$ cat src/rtl/fifo_uart_tx.sv
// Purpose : drains a registered-read FIFO one word at a time onto an 8N1 UART TX line.
// Latency : FETCH + LOAD (2 cycles) before the start bit; frame = 2 + (DATA_W+2)*CLKS_PER_BIT cycles.
// Backpres: pops only when fifo_empty=0, sampled in IDLE and on the final stop cycle; exactly one pop per frame.
//
// Ports:
//   clk, rst (async, active-low)     clock and reset
//   fifo_empty, fifo_rd_data         FIFO status and registered read data (valid the cycle after fifo_rd_en)
//   fifo_rd_en                       one-cycle pop strobe per word
//   tx, busy, tx_done                serial line (idle 1), frame-in-progress flag, end-of-stop pulse
module fifo_uart_tx #(
  parameter int DATA_W       = 8,
  parameter int CLKS_PER_BIT = 868
) (
  input  logic              clk,
  input  logic              rst,
  input  logic              fifo_empty,
  input  logic [DATA_W-1:0] fifo_rd_data,
  output logic              fifo_rd_en,
  output logic              tx,
  output logic              busy,
  output logic              tx_done
);

  localparam int CW = (CLKS_PER_BIT > 1) ? $clog2(CLKS_PER_BIT) : 1;
  localparam int BW = (DATA_W > 1) ? $clog2(DATA_W) : 1;
  localparam logic [CW-1:0] CNT_MAX = CW'(CLKS_PER_BIT - 1);
  localparam logic [BW-1:0] BIT_MAX = BW'(DATA_W - 1);

  typedef enum logic [2:0] {
    S_IDLE, S_FETCH, S_LOAD, S_START, S_DATA, S_STOP
  } state_t;

  state_t            state_q, state_d;
  logic [CW-1:0]     cnt_q, cnt_d;
  logic [BW-1:0]     bit_q, bit_d;
  logic [DATA_W-1:0] shift_q, shift_d;
  logic              tx_q, tx_d;
  logic              rd_en_q, rd_en_d;
  logic              busy_q, busy_d;
  logic              done_q, done_d;
  logic              last_cyc;

  assign last_cyc = (cnt_q == CNT_MAX);

  always_comb begin
    state_d = state_q;
    cnt_d   = cnt_q;
    bit_d   = bit_q;
    shift_d = shift_q;

    case (state_q)
      S_IDLE: begin
        cnt_d = '0;
        if (!fifo_empty) state_d = S_FETCH;
      end
      S_FETCH: begin
        cnt_d   = '0;
        state_d = S_LOAD;
      end
      S_LOAD: begin
        // Registered-read FIFO: data popped in FETCH is valid now.
        shift_d = fifo_rd_data;
        cnt_d   = '0;
        state_d = S_START;
      end
      S_START: begin
        if (last_cyc) begin
          cnt_d   = '0;
          bit_d   = '0;
          state_d = S_DATA;
        end else begin
          cnt_d = cnt_q + 1'b1;
        end
      end
      S_DATA: begin
        if (last_cyc) begin
          cnt_d   = '0;
          shift_d = shift_q >> 1;
          if (bit_q == BIT_MAX) begin
            bit_d   = '0;
            state_d = S_STOP;
          end else begin
            bit_d = bit_q + 1'b1;
          end
        end else begin
          cnt_d = cnt_q + 1'b1;
        end
      end
      S_STOP: begin
        if (last_cyc) begin
          cnt_d   = '0;
          // Chain straight into the next pop when more data is waiting.
          state_d = fifo_empty ? S_IDLE : S_FETCH;
        end else begin
          cnt_d = cnt_q + 1'b1;
        end
      end
      default: begin
        cnt_d   = '0;
        bit_d   = '0;
        state_d = S_IDLE;
      end
    endcase

    // Outputs are decoded from the next state and registered, so they line up
    // with state_q without any combinational path from the inputs.
    tx_d = 1'b1;
    case (state_d)
      S_START: tx_d = 1'b0;
      S_DATA:  tx_d = shift_d[0];
      default: tx_d = 1'b1;
    endcase
    rd_en_d = (state_d == S_FETCH);
    busy_d  = (state_d != S_IDLE);
    done_d  = (state_d == S_STOP) && (cnt_d == CNT_MAX);
  end

  always_ff @(posedge clk or negedge rst) begin
    if (!rst) begin
      state_q <= S_IDLE;
      cnt_q   <= '0;
      bit_q   <= '0;
      shift_q <= '0;
      tx_q    <= 1'b1;
      rd_en_q <= 1'b0;
      busy_q  <= 1'b0;
      done_q  <= 1'b0;
    end else begin
      state_q <= state_d;
      cnt_q   <= cnt_d;
      bit_q   <= bit_d;
      shift_q <= shift_d;
      tx_q    <= tx_d;
      rd_en_q <= rd_en_d;
      busy_q  <= busy_d;
      done_q  <= done_d;
    end
  end

  assign tx         = tx_q;
  assign fifo_rd_en = rd_en_q;
  assign busy       = busy_q;
  assign tx_done    = done_q;

endmodule

$ cat config.mk
export PLATFORM = asap7
export DESIGN_NAME = fifo_uart_tx
export DESIGN_NICKNAME = d
export VERILOG_FILES = /design/src/rtl/fifo_uart_tx.sv
export SDC_FILE = /design/constraint.sdc
export NUM_CORES = 1
export LEC_CHECK = 0
export ABC_CLOCK_PERIOD_IN_PS = 410
export BUFFER_PORTS_ARGS = -buffer_cell BUFx3_ASAP7_75t_R
export CORE_ASPECT_RATIO = 1.2
export CORE_MARGIN = 1.2
export CORE_UTILIZATION = 55
export CORNER = TC
export DETAILED_ROUTE_END_ITERATION = 10
export PLACE_DENSITY = 0.77
export REMOVE_ABC_BUFFERS = 1
export SLEW_MARGIN = 10
export SYNTH_ARGS = -nofsm -noshare
export SYNTH_HDL_FRONTEND = slang
export SYNTH_SLANG_ARGS = --single-unit
$ cat constraint.sdc
# times in ps, capacitances in fF
create_clock -name clk -period 410 [get_ports clk]
set_input_delay 82 -clock clk [delete_from_list [all_inputs] [get_ports clk]]
set_output_delay 82 -clock clk [all_outputs]
set_load 1 [all_outputs]
## Word-level counts from Yosys, hierarchy flattened

Index checks and enable logic that the tools add are counted.
W data, S select, Z words.

- Add/sub/neg operators: 2
- Eq/ne operators: 14
- Multiplexer cells: 16
- Bitwise gates (word level): 1
- Reduce and logical (&&, ||, !) cells: 8

Operators with widths:

| operator | number |
|---|---|
| $mux W3 | 8 |
| $eq A10 B10 Y1 const B | 2 |
| $mux W10 | 2 |
| $pmux W3 S6 | 1 |
| $pmux W8 S2 | 1 |
| $eq A3 B3 Y1 const B | 5 |
| $add A10 B1 Y10 const B | 1 |
| $eq A3 B2 Y1 const B | 3 |
| $pmux W3 S3 | 1 |
| $mux W8 | 1 |
| $eq A3 B1 Y1 const B | 2 |
| $ne A2 B2 Y1 const B | 2 |
| $reduce_or A4 Y1 | 1 |
| $add A3 B1 Y3 const B | 1 |
| $logic_not A3 Y1 | 1 |
| $reduce_and A3 Y1 | 1 |
| $reduce_bool A3 Y1 | 1 |
| $reduce_or A3 Y1 | 1 |
| $pmux W1 S2 | 1 |
| $reduce_and A2 Y1 | 1 |
| $reduce_bool A2 Y1 | 1 |
| $logic_and A1 B1 Y1 | 1 |
| $mux W1 | 1 |
| $not A1 Y1 | 1 |

- Register bits: 28
- Bits of input ports: 11
- Output and inout port bits: 4
- Word-level logic and storage cells: 50

## Logic depth before layout (Yosys ltp)

Gate-level depths: netlist of the first run.

- Depth after elaboration: 6
- Mapped depth: 8
- Depth with buffers taken out: 6

## Worst setup path before layout of the first run

OpenSTA, ideal clock, no wires.

- Kind: register to register
- From: register cnt_q[0]
- To: register done_q (netlist: tx_done)
- Library setup time: 21.7 ps
- Data arrival time: 291.5 ps
- Required time: 388.3 ps
- Path slack: 96.8 ps
- Stages on the path, launching flop included: 7
- Path buffers: 0
- Period minus slack after synthesis: 313.2 ps
- Cell sequence: DFFASRHQNx1 OR5x1 OR3x1 OR3x1 XNOR2x1 AND2x4 AND4x2

- Word-level cells in the longest chain between the ends: 5
- Elaborated cells between the ends (all ways): 11
- Those cells by class: add/sub: 1; eq/ne: 3; mux: 6; reduce/logical: 1

RTL lines:

| item | line | source |
|---|---|---|
| start: declaration | 34 | `logic [CW-1:0] cnt_q, cnt_d;` |
| start signal: assignment | 130 | `cnt_q <= cnt_d;` |
| $add A10 B1 Y10 / $eq A10 B10 Y1 (equally long branches) | - |  |
| $mux W10 (*) | 67, 76, 90 |  |
| $mux W10 (*) | - |  |
| net cnt_d[9] | 34 |  |
| $eq A10 B10 Y1 (*) | 115 | `done_d = (state_d == S_STOP) && (cnt_d == CNT_MAX);` |
| $logic_and A1 B1 Y1 (*) | 115 |  |
| net done_d | 40 | `logic done_q, done_d;` |
| end signal: assignment | 136 | `done_q <= done_d;` |
| end: declaration | 40 |  |

Mark *: on every way through the listed nets, which the timed path passes. The rest lies on a longest branch.
A chain may end at the register's enable or synchronous reset.

## Final worst setup path of the first run

Ends and elaborated chain as after synthesis.

==> summary.txt, run 1 <==
Detailed routing
  • DRT Pass-1 Iters: 3
  • Routed vias: 1615
  • DR WL/cell: 1.70 um
  • Initial DRC Count: 19
  • Antenna-violating nets left: 0
  • DRC viols: 0
  • Routed WL: 433 um
  • Drt via density: 6.36

Pwr
  • P_int: 69.2 uW
  • Sequential cell fraction of total power: 58.7%
  • PwrDens: 3660 nW/um^2
  • Sw Pwr: 29.7 uW
  • Tot Pwr: 98.9 uW
  • VDD IR max: 2.52 mV
  • Clock power share: 33.5%
  • Comb power frac: 7.9%
  • Leak Pwr: 0.0214 uW
  • Switching Fraction: 30.0%

CTS
  • Clk sink count: 28
  • Clock Tree Root: BUFx2
  • CTS H-tree depth: 1
  • Quantity of hold-fixing buffers added after cts: 0
  • CTS tree: built
  • Resize count post-CTS: 0
  • CTS Buffer Depth: 2
  • TritonCTS Buffers: 3
  • Clock transition at path regs: 47 ps
  • Setup bufs post-CTS: 0
  • Worst-skew pair later-pin latency: 53 ps

Synthesis
  • Post-Syn Area: 23.5 sq um
  • Most common cell in the netlist: DFFASRHQNx1
  • Leading cell types by count after synthesis: DFFASRHQNx1, INVx1, NAND2x1
  • Synth cell types: 37
  • Largest area contributor in the netlist: DFFASRHQNx1
  • Synth Instances: 164
  • Post-synthesis sequential area ratio: 45.2%
  • Post-Syn Area per Cell: 0.143 sq um
  • Ys Warns: 1
  • Largest cells by area after synthesis: DFFASRHQNx1, NAND2x1, INVx1, AO21x1, AO32x1
  • #FFs+latches synth: 28
  • Synth top area share: 45.2%
  • Async set-reset flop share out of synthesis: 100%
  • Main synth FF type: DFFASRHQNx1

GRT
  • Pin count of the biggest net entering global routing: 29
  • Vias in the first global route: 1614
  • GRT Total Usage: 7.15%
  • Grt ovf: 0
  • Wire length of the first global-routing pass: 729 um

Finish
  • Layout Area Growth over Synthesis: 15.2%
  • Design area: 27.0 sq um
  • Non-filler cells, final: 254
  • Share of cells above drive strength 1: 27.0%
  • Nets: 216
  • Antenna Cells: 0

Timing
  • Fin. Hold Viols: 0
  • Slew Limit Fails: 0
  • F_max: 2.97 GHz
  • Min cycle time layout: 336 ps
  • Final worst setup slack: 73.8 ps
  • Clock Skews: 5.85 ps
  • # setup viols final: 0
  • Setup TNS: 0 ps
  • Worst Max-Slew Pin Slew: 93.4 ps
  • Fin crit share: 82.0%
  • RSZ-0062 raised after global routing: false
  • Rel. slew slack: 70.8%

Min path
  • HP Class: input port to asynchronous set/reset pin

Floorplanning
  • Num rows: 25
  • Die X: 8.36 um
  • Core area: 39.7 sq um
  • Die area: 79.9 sq um
  • Initial core utilization: 59.0%
  • Die Height: 9.55 um
  • Top Ports: 15

Setup path
  • Worst path slowest cell: DFFASRHQNx1
  • CP endpoint kind: register
  • Crit path launch type: register
  • Critical path data required time: 447 ps
  • Worst path arrival time: 373 ps
  • Crit Path Category: register to register
  • Crit Path Max Fanout: 7
  • CP most frequent cell: OR3x1
  • Crit-path max cell delay: 94 ps
  • CP Cell Sequence: OR5x1 -> OR3x1 -> OR3x1 -> XNOR2x1 -> AND2x4 -> AND4x2

Place
  • Placed Cells incl. Taps: 250
  • Final HPWL from detailed placement: 333 um
  • Gpl congestion: 0.490
  • Post-Place Setup Slack: 83.4 ps
  • Buffers added on ports: 14
  • Placed cell areas: 26.7 sq um

Outcome
  • Status: complete, no violations

Flow run
  • Max-Cap Viols: 0
[sequential cells by signal, summed over array words and instances (netlist names)]
register,flops
bit_q,3
busy,1
cnt_q,10
fifo_rd_en,1
shift_q,8
state_q,3
tx,1
tx_done,1
[per-layer routing]
metal / track usage, % / wire [um] / vias up
M7: 0 / 0 / -
M6: 0 / 0 / 0
M5: 2.05 / 11 / 0
M4: 1.16 / 20 / 10
M3: 17.0 / 251 / 66
M2: 14.0 / 150 / 919
M1: - / - / 620
[stage by stage]
step	utilization, %	hold WS [ps]
6_report	68.0	28.0
5_1_grt	68.0	24.1
4_1_cts	68.0	27.4
3_5_place_dp	67.3	69.3
3_3_place_gp	67.3	69.6
2_1_floorplan	-	55.3
[cell type report]
type	instances	area (sq um)
clock buffers	3	0.219
fillers	222	12.7
clock inverters	1	0.0729
multi-input cells	102	10.9
well taps	50	1.46
repair buffers	15	1.31
flip-flops and latches	28	10.6
tie cells	28	1.22
inverters	27	1.24
[cells by family (layout without fill, tap and decap cells)]
group | count (synthesis) | in the layout | share of synthesized area, %
buf+inv | 33 | 46 | 8.20
compound gates | 35 | 35 | 16.5
other cells | 1 | 28 | 0.186
xor+xnor | 3 | 3 | 2.11
flops | 28 | 28 | 45.2
simple gates | 64 | 64 | 27.7
[worst max-delay path: cells and delay by family (launching register included)]
kind             cells  cell delay, ps
XOR/XNOR             1              17
AND/OR/NAND/NOR      5             209
flip-flops           1              94
[power groups by stage]
stage	combinational, uW	clock [uW]	sequential (uW)
2_1_floorplan	3.66	0	60.1
3_3_place_gp	7.56	0	60.2
3_5_place_dp	7.57	0	60.2
4_1_cts	7.62	34.1	58.0
5_1_grt	8.30	37.3	58.1
6_report	7.77	33.1	58.0
[path summary, 6_finish.rpt]
check                           cells after the start  slack, ps    endpoint            start
max in group asynchronous                           1        328          tx              rst
worst min register to register                      2         67  shift_q[5]       shift_q[5]
worst min-delay path                                1         28  shift_q[7]              rst
min in group clk                                    2         41  shift_q[7]  fifo_rd_data[7]
worst max-delay path                                6         74     tx_done         cnt_q[0]
worst max register to register                      6         74     tx_done         cnt_q[0]
[cells in the final DEF (no fill, tap or decap), drive strengths merged, types with 7 or more instances in the layout]
master / count
OR2: 7
INV: 28
AO32: 7
AND2: 8
TIEHI: 28
NAND2: 13
AND4: 8
DFFASRHQN: 28
AO21: 15
OR3: 10
BUF: 18
Power figures use the tool's default switching activity.
==> inputs of run 2 (changes only) <==
--- a/config.mk
+++ b/config.mk
@@ -5,14 +5,14 @@
 export SDC_FILE = /design/constraint.sdc
 export NUM_CORES = 1
 export LEC_CHECK = 0
-export ABC_CLOCK_PERIOD_IN_PS = 410
+export ABC_CLOCK_PERIOD_IN_PS = 290
 export BUFFER_PORTS_ARGS = -buffer_cell BUFx3_ASAP7_75t_R
 export CORE_ASPECT_RATIO = 1.2
 export CORE_MARGIN = 1.2
-export CORE_UTILIZATION = 55
+export CORE_UTILIZATION = 53
 export CORNER = TC
 export DETAILED_ROUTE_END_ITERATION = 10
-export PLACE_DENSITY = 0.77
+export PLACE_DENSITY = 0.78
 export REMOVE_ABC_BUFFERS = 1
 export SLEW_MARGIN = 10
 export SYNTH_ARGS = -nofsm -noshare
==> constraint.sdc (replaced) <==
# times in ps, capacitances in fF
create_clock -name clk -period 290 [get_ports clk]
set_input_delay 58 -clock clk [delete_from_list [all_inputs] [get_ports clk]]
set_output_delay 58 -clock clk [all_outputs]
set_load 1 [all_outputs]
==> run 2 against run 1 <==
Net effect:
- the run now ends with setup timing unresolved
- critical path depth did not move
- core utilization up 2.8 points
- die area rose by 2.8%
- first-iteration DRC count up 63%
- non-clock buffer count up 31
- sequential share of layout area down 3.7 points
- critical path type unchanged
- highest routed layer unchanged
==> summary.txt, run 2 (synthesized netlist as in run 1, its figures left out) <==
Detailed routing
  • DRT Pass-1 Iters: 4 (+1)
  • Routed vias: 1742 (+7.9%)
  • Routed WL: 437 um (+0.92%)
  • Initial DRC Count: 31 (+12)
  • DR WL/cell: 1.52 um (-11%)
  • DRC viols: 0 (unchanged)
  • Antenna-violating nets left: 0 (unchanged)
  • Drt via density: 6.07 (-4.5%)

CTS
  • Quantity of hold-fixing buffers added after cts: 0 (unchanged)
  • Clock transition at path regs: 48 ps (about the same)
  • TritonCTS Buffers: 3 (unchanged)
  • Clock Tree Root: BUFx2
  • Worst-skew pair later-pin latency: 53 ps (about the same)
  • CTS Buffer Depth: 2 (unchanged)
  • CTS tree: built
  • CTS H-tree depth: 1 (unchanged)
  • Clk sink count: 28 (unchanged)

Floorplanning
  • Initial core utilization: 55.8% (-3.3 points)
  • Die area: 82.1 sq um (+2.8%)
  • Die Height: 9.69 um (+1.4%)
  • Die X: 8.47 um (+1.3%)
  • Core area: 42.1 sq um (+5.9%)
  • Num rows: 26 (+4.0%)
  • Top Ports: 15 (unchanged)

Finish
  • Largest register by flop count: cnt_q
  • Nets: 247 (+14%)
  • Antenna Cells: 0 (unchanged)
  • Share of cells above drive strength 1: 37.0% (+10 points)
  • Commonest non-fill, non-tap cell in the layout: BUFx3
  • Max reg flops: 10 (unchanged)
  • Most frequent cells in the layout: BUFx3, DFFASRHQNx1, TIEHIx1
  • Fill count: 214 (-3.6%)
  • Biggest regs: cnt_q (10), shift_q (8)
  • Layout Area Growth over Synthesis: 27.0%

Timing
  • Min cycle time layout: 308 ps (-28.3 ps)
  • Worst Max-Slew Pin Slew: 86.5 ps (-6.83 ps)
  • # setup viols final: 2 (+2)
  • Rel. slew slack: 73.0% (+2.1 points)
  • Final worst setup slack: -17.9 ps (-91.7 ps)
  • Fin. Hold Viols: 0 (unchanged)
  • RSZ-0062 raised after global routing: true
  • Fin crit share: 106% (+24 points)
  • Slew Limit Fails: 0 (unchanged)
  • Clock Skews: 5.42 ps (-0.426 ps)
  • Worst hold slack: 3.92 ps (-24.1 ps)
  • F_max: 3.25 GHz (+9.2%)

Pwr
  • Comb power frac: 7.9% (about the same)
  • Tot Pwr: 140 uW (+42%)
  • Sequential cell fraction of total power: 58.4% (-0.3 points)
  • VDD IR max: 1.69 mV (-33%)
  • PwrDens: 4710 nW/um^2 (+29%)
  • Switching Fraction: 30.3% (+0.26 points)
  • Sw Pwr: 42.5 uW (+43%)
  • Leak Pwr: 0.0278 uW (+30%)
  • Clock power share: 33.7% (+0.2 points)
  • P_int: 97.9 uW (+41%)

Setup path
  • CP most frequent cell: OR3x1
  • CP endpoint kind: register
  • Crit Path Category: register to register
  • Buf/Inv on CP: 0 (unchanged)
  • Crit path launch type: register
  • Top delay family on crit path: simple AND/OR/NAND/NOR gates
  • Worst R2R Start: cnt_q[0]
  • R2R Path End: tx_done
  • Flop2flop setup slack: -18 ps (-92 ps)
  • Worst path slowest cell: DFFASRHQNx1
  • CP Cell Sequence: OR5x1 -> OR3x1 -> OR3x1 -> XNOR2x1 -> AND2x4 -> AND4x2
  • Crit Path Max Fanout: 5 (-2)
  • Crit. Startpoint: cnt_q[0]
  • Critical path data required time: 328 ps (-119 ps)
  • Crit-path max cell delay: 88 ps (-6 ps)
  • Worst path arrival time: 346 ps (-28 ps)
  • Crit path capture: tx_done
  • R2R depth: 6 (unchanged)
  • WP depth: 6 (unchanged)

Outcome
  • Failing checks: setup timing
  • Status: finished with violations

GRT
  • GRT M2 Usage: 14.1% (+0.17 points)
  • M3 GRT Util: 17.7% (+0.68 points)
  • Global route hottest layer: M3
  • Grt ovf: 0 (unchanged)
  • Vias in the first global route: 1741 (+7.9%)
  • Pin count of the biggest net entering global routing: 29 (unchanged)
  • M4 Use GR: 1.09% (-0.073 points)
  • Wire length of the first global-routing pass: 743 um (+1.9%)
  • GRT Total Usage: 7.19% (+0.040 points)

Flow run
  • Max-Cap Viols: 0 (unchanged)

Place
  • Final HPWL from detailed placement: 353 um (+6.0%)
  • Gpl congestion: 0.490 (unchanged)
  • Buffers added on ports: 14 (unchanged)

Min path
  • HP Class: input port to asynchronous set/reset pin
[run 2: cell types whose count changed in the layout (fill, tap and decap cells not counted), sizes merged]
cell  delta
BUF     +31
[run 2: area by class of cell]
class,count,area [sq um],share of cell area [%]
flip-flops and latches,28,10.6,35.6
repair buffers,46,4.02,13.5
clock inverters,1,0.0729,0.245
multi-input cells,102,10.9,36.5
well taps,52,1.52,5.09
tie cells,28,1.22,4.11
inverters,27,1.24,4.16
clock buffers,3,0.219,0.734
[run 2: layer usage]
metal / vias to the layer above / wire length (um) / part of all wire [%]
M7: - / 0 / 0
M6: 0 / 0 / 0
M5: 0 / 5 / 1.1
M4: 8 / 29 / 6.6
M3: 80 / 254 / 58
M2: 972 / 148 / 34
M1: 682 / - / -
[run 2: timing repair]
action	4_1_cts	5_1_grt
pin swaps	3	9
setup endpoints to repair	9	12
setup buffers	1	2
gates resized for setup	1	0
cloned	0	0
[run 2: how the worst min path moves through the flow]
stage | start | end | slack [ps]
global route | rst | shift_q[7] | 3
finish | rst | shift_q[7] | 4
floorplan | rst | tx | 31
CTS | rst | shift_q[7] | 5
detailed placement | shift_q[4] | shift_q[4] | 69
global placement | shift_q[4] | shift_q[4] | 69
[run 2: per-stage QoR]
stage               instances  TNS [ps]  setup slack [ps]  util, %  cell area (sq um)
floorplan                 185     -36.7             -23.2        -               24.0
global placement          280     -16.6             -11.3     69.5               29.2
detailed placement        280     -24.1             -15.4     69.5               29.2
CTS                       285     -42.6             -19.1     70.4               29.6
global route              287     -38.0             -24.5     70.8               29.8
finish                    287     -20.9             -17.9     70.8               29.8
[run 2: power by group through the flow]
stage | registers, uW | logic (uW) | clock network [uW]
final | 82.0 | 11.0 | 47.3
after detailed placement | 85.0 | 10.8 | 0
after floorplan | 85.0 | 5.17 | 0
after global placement | 85.0 | 10.7 | 0
after CTS | 82.0 | 10.9 | 48.1
after global routing | 82.1 | 11.8 | 51.7
==> inputs of run 3 (changes only) <==
--- a/config.mk
+++ b/config.mk
@@ -12,7 +12,8 @@
 export CORE_UTILIZATION = 53
 export CORNER = TC
 export DETAILED_ROUTE_END_ITERATION = 10
-export PLACE_DENSITY = 0.78
+export HOLD_SLACK_MARGIN = 6.0
+export PLACE_DENSITY = 0.87
 export REMOVE_ABC_BUFFERS = 1
 export SLEW_MARGIN = 10
 export SYNTH_ARGS = -nofsm -noshare
==> run 3 against run 2 <==
Net effect:
- the flow still finishes with violations (setup timing)
- first-iteration DRC count grew 68%
- clock skew grew 0.71 ps
- sequential share of layout area grew 0.16 points
- worst setup slack lost 0.87 ps
- hold slack gained 11 ps
- maximum frequency shrank 0.28%
- die area is the same
- largest cell class unchanged
==> summary.txt, run 3 (synthesized netlist as in run 1, its figures left out) <==
CTS
  • Worst-skew pair later-pin latency: 54 ps (about the same)
  • Clk sink count: 28 (unchanged)
  • CTS Buffer Depth: 2 (unchanged)
  • TritonCTS Buffers: 3 (unchanged)
  • Clock transition at path regs: 49 ps (about the same)
  • CTS H-tree depth: 1 (unchanged)
  • Clock Tree Root: BUFx2
  • CTS tree: built

Outcome
  • Failing checks: setup timing
  • Status: finished with violations

Timing
  • Fin. Hold Viols: 0 (unchanged)
  • F_max: 3.24 GHz (-0.28%)
  • Final worst setup slack: -18.8 ps (-0.867 ps)
  • Slew Limit Fails: 0 (unchanged)
  • # setup viols final: 2 (unchanged)
  • Rel. slew slack: 72.4% (-0.51 points)
  • Min cycle time layout: 309 ps (+0.867 ps)
  • Fin crit share: 106% (+0.30 points)
  • Worst Max-Slew Pin Slew: 88.2 ps (+1.64 ps)
  • Clock Skews: 6.14 ps (+0.713 ps)
  • RSZ-0062 raised after global routing: true

Setup path
  • CP most frequent cell: OR3x1
  • Worst path arrival time: 346 ps (about the same)
  • Buf/Inv on CP: 0 (unchanged)
  • CP endpoint kind: register
  • Crit Path Category: register to register
  • Critical path data required time: 327 ps (about the same)
  • Crit path launch type: register
  • Top delay family on crit path: simple AND/OR/NAND/NOR gates
  • Crit Path Max Fanout: 4 (-1)
  • Flop2flop setup slack: -19 ps (about the same)
  • CP Cell Sequence: OR5x1 -> OR3x1 -> OR3x1 -> XNOR2x1 -> AND2x4 -> AND4x2
  • Worst path slowest cell: DFFASRHQNx1
  • Crit-path max cell delay: 85 ps (-3 ps)

Flow run
  • Max-Cap Viols: 0 (unchanged)

Floorplanning
  • Top Ports: 15 (unchanged)
  • Num rows: 26 (unchanged)
  • Initial core utilization: 55.8% (unchanged)
  • Die Height: 9.69 um (unchanged)
  • Die area: 82.1 sq um (unchanged)
  • Core area: 42.1 sq um (unchanged)
  • Die X: 8.47 um (unchanged)

Pwr
  • PwrDens: 4740 nW/um^2 (+0.69%)
  • VDD IR max: 2.03 mV (+20%)
  • Leak Pwr: 0.0274 uW (-1.3%)

Place
  • Buffers added on ports: 14 (unchanged)
  • Post-Place Setup Slack: -11.5 ps (+3.88 ps)
  • Final HPWL from detailed placement: 346 um (-1.9%)
  • Gpl congestion: 0.503 (+2.5%)

GRT
  • Grt ovf: 0 (unchanged)
  • Vias in the first global route: 1725 (-0.92%)
  • GRT Total Usage: 7.50% (+0.31 points)
  • Pin count of the biggest net entering global routing: 29 (unchanged)
  • Wire length of the first global-routing pass: 768 um (+3.4%)

Finish
  • Fill count: 221 (+3.3%)
  • Commonest non-fill, non-tap cell in the layout: BUFx3
  • Biggest regs: cnt_q (10), shift_q (8)
  • Most frequent cells in the layout: BUFx3, DFFASRHQNx1, TIEHIx1
  • Antenna Cells: 0 (unchanged)
  • Nets: 245 (-0.81%)
  • Max reg flops: 10 (unchanged)
  • Share of cells above drive strength 1: 36.5% (-0.54 points)
  • Largest register by flop count: cnt_q
  • Layout Area Growth over Synthesis: 26.5%
  • Final core utilization: 70.5% (-0.31 points)

Detailed routing
  • Drt via density: 6.04 (-0.45%)
  • DRC viols: 0 (unchanged)
  • DR WL/cell: 1.56 um (+2.8%)
  • Routed WL: 446 um (+2.1%)
  • Antenna-violating nets left: 0 (unchanged)
  • Initial DRC Count: 52 (+68%)
  • Routed vias: 1722 (-1.1%)
  • DRT Pass-1 Iters: 3 (-1)

Min path
  • HP Class: input port to register
-- run 3: per-layer routing --
metal  vias to the layer above  share of wire [%]  track usage, %  wire (um)
M5                           0                1.6            1.83          7
M7                           -                  0               0          0
M6                           0                  0               0          0
M3                          96                 59            17.8        261
M1                         677                  -               -          -
M2                         938                 31            14.9        140
M4                          11                8.1            1.40         36
-- run 3: worst reg2reg max path, stage delays in order, from the launching register on --
cell and delay [ps]:
DFFASRHQNx1 85, OR5x1 58, OR3x1 39, OR3x1 38
XNOR2x1 18, AND2x4 22, AND4x2 32
-- run 3: layout make-up --
| type | count | area [sq um] | share of cell area, % |
|---|---|---|---|
| Multi-Input combinational cell | 102 | 10.9 | 36.7 |
| Sequential cell | 28 | 10.6 | 35.8 |
| Tie cell | 28 | 1.22 | 4.13 |
| Inverter | 27 | 1.24 | 4.18 |
| Tap cell | 52 | 1.52 | 5.11 |
| Timing Repair Buffer | 44 | 3.89 | 13.1 |
| Clock buffer | 3 | 0.219 | 0.737 |
| Clock inverter | 1 | 0.0729 | 0.246 |
-- run 3: per-stage QoR --
stage | TNS (ps) | instance area, sq um | instances | hold slack (ps) | power, uW
6_report | -23.4 | 29.7 | 285 | 14.7 | 141
5_1_grt | -32.6 | 29.7 | 285 | 13.1 | 145
4_1_cts | -18.2 | 29.7 | 285 | 15.5 | 141
3_5_place_dp | -15.7 | 29.0 | 277 | 69.6 | 95.9
3_3_place_gp | -8.54 | 29.0 | 277 | 69.2 | 95.8
2_1_floorplan | -36.7 | 24.0 | 185 | 31.3 | 90.2
-- run 3: repair_timing --
item / CTS / global route
hold endpoints to repair: 11 / 0
cloned: 0 / 0
hold buffers: 1 / 0
setup buffers: 3 / 1
endpoints found under the setup margin: 9 / 9
gates resized for setup: 1 / 1
pin swaps: 11 / 3
-- run 3: worst paths after layout --
check	start	to	cells past startpoint
setup / recovery	cnt_q[1]	tx_done	6
hold / removal	fifo_rd_data[7]	shift_q[7]	2
setup reg to reg	cnt_q[1]	tx_done	6
hold reg to reg	shift_q[5]	shift_q[5]	2
max in group asynchronous	rst	tx	2
min in group asynchronous	rst	shift_q[7]	2
-- run 3: power by group --
group / switching (uW) / internal [uW] / leakage, uW
clock: 35.1 / 12.3 / 0.000281
sequential: 0.577 / 81.4 / 0.00484
combinational: 6.99 / 4.27 / 0.0223
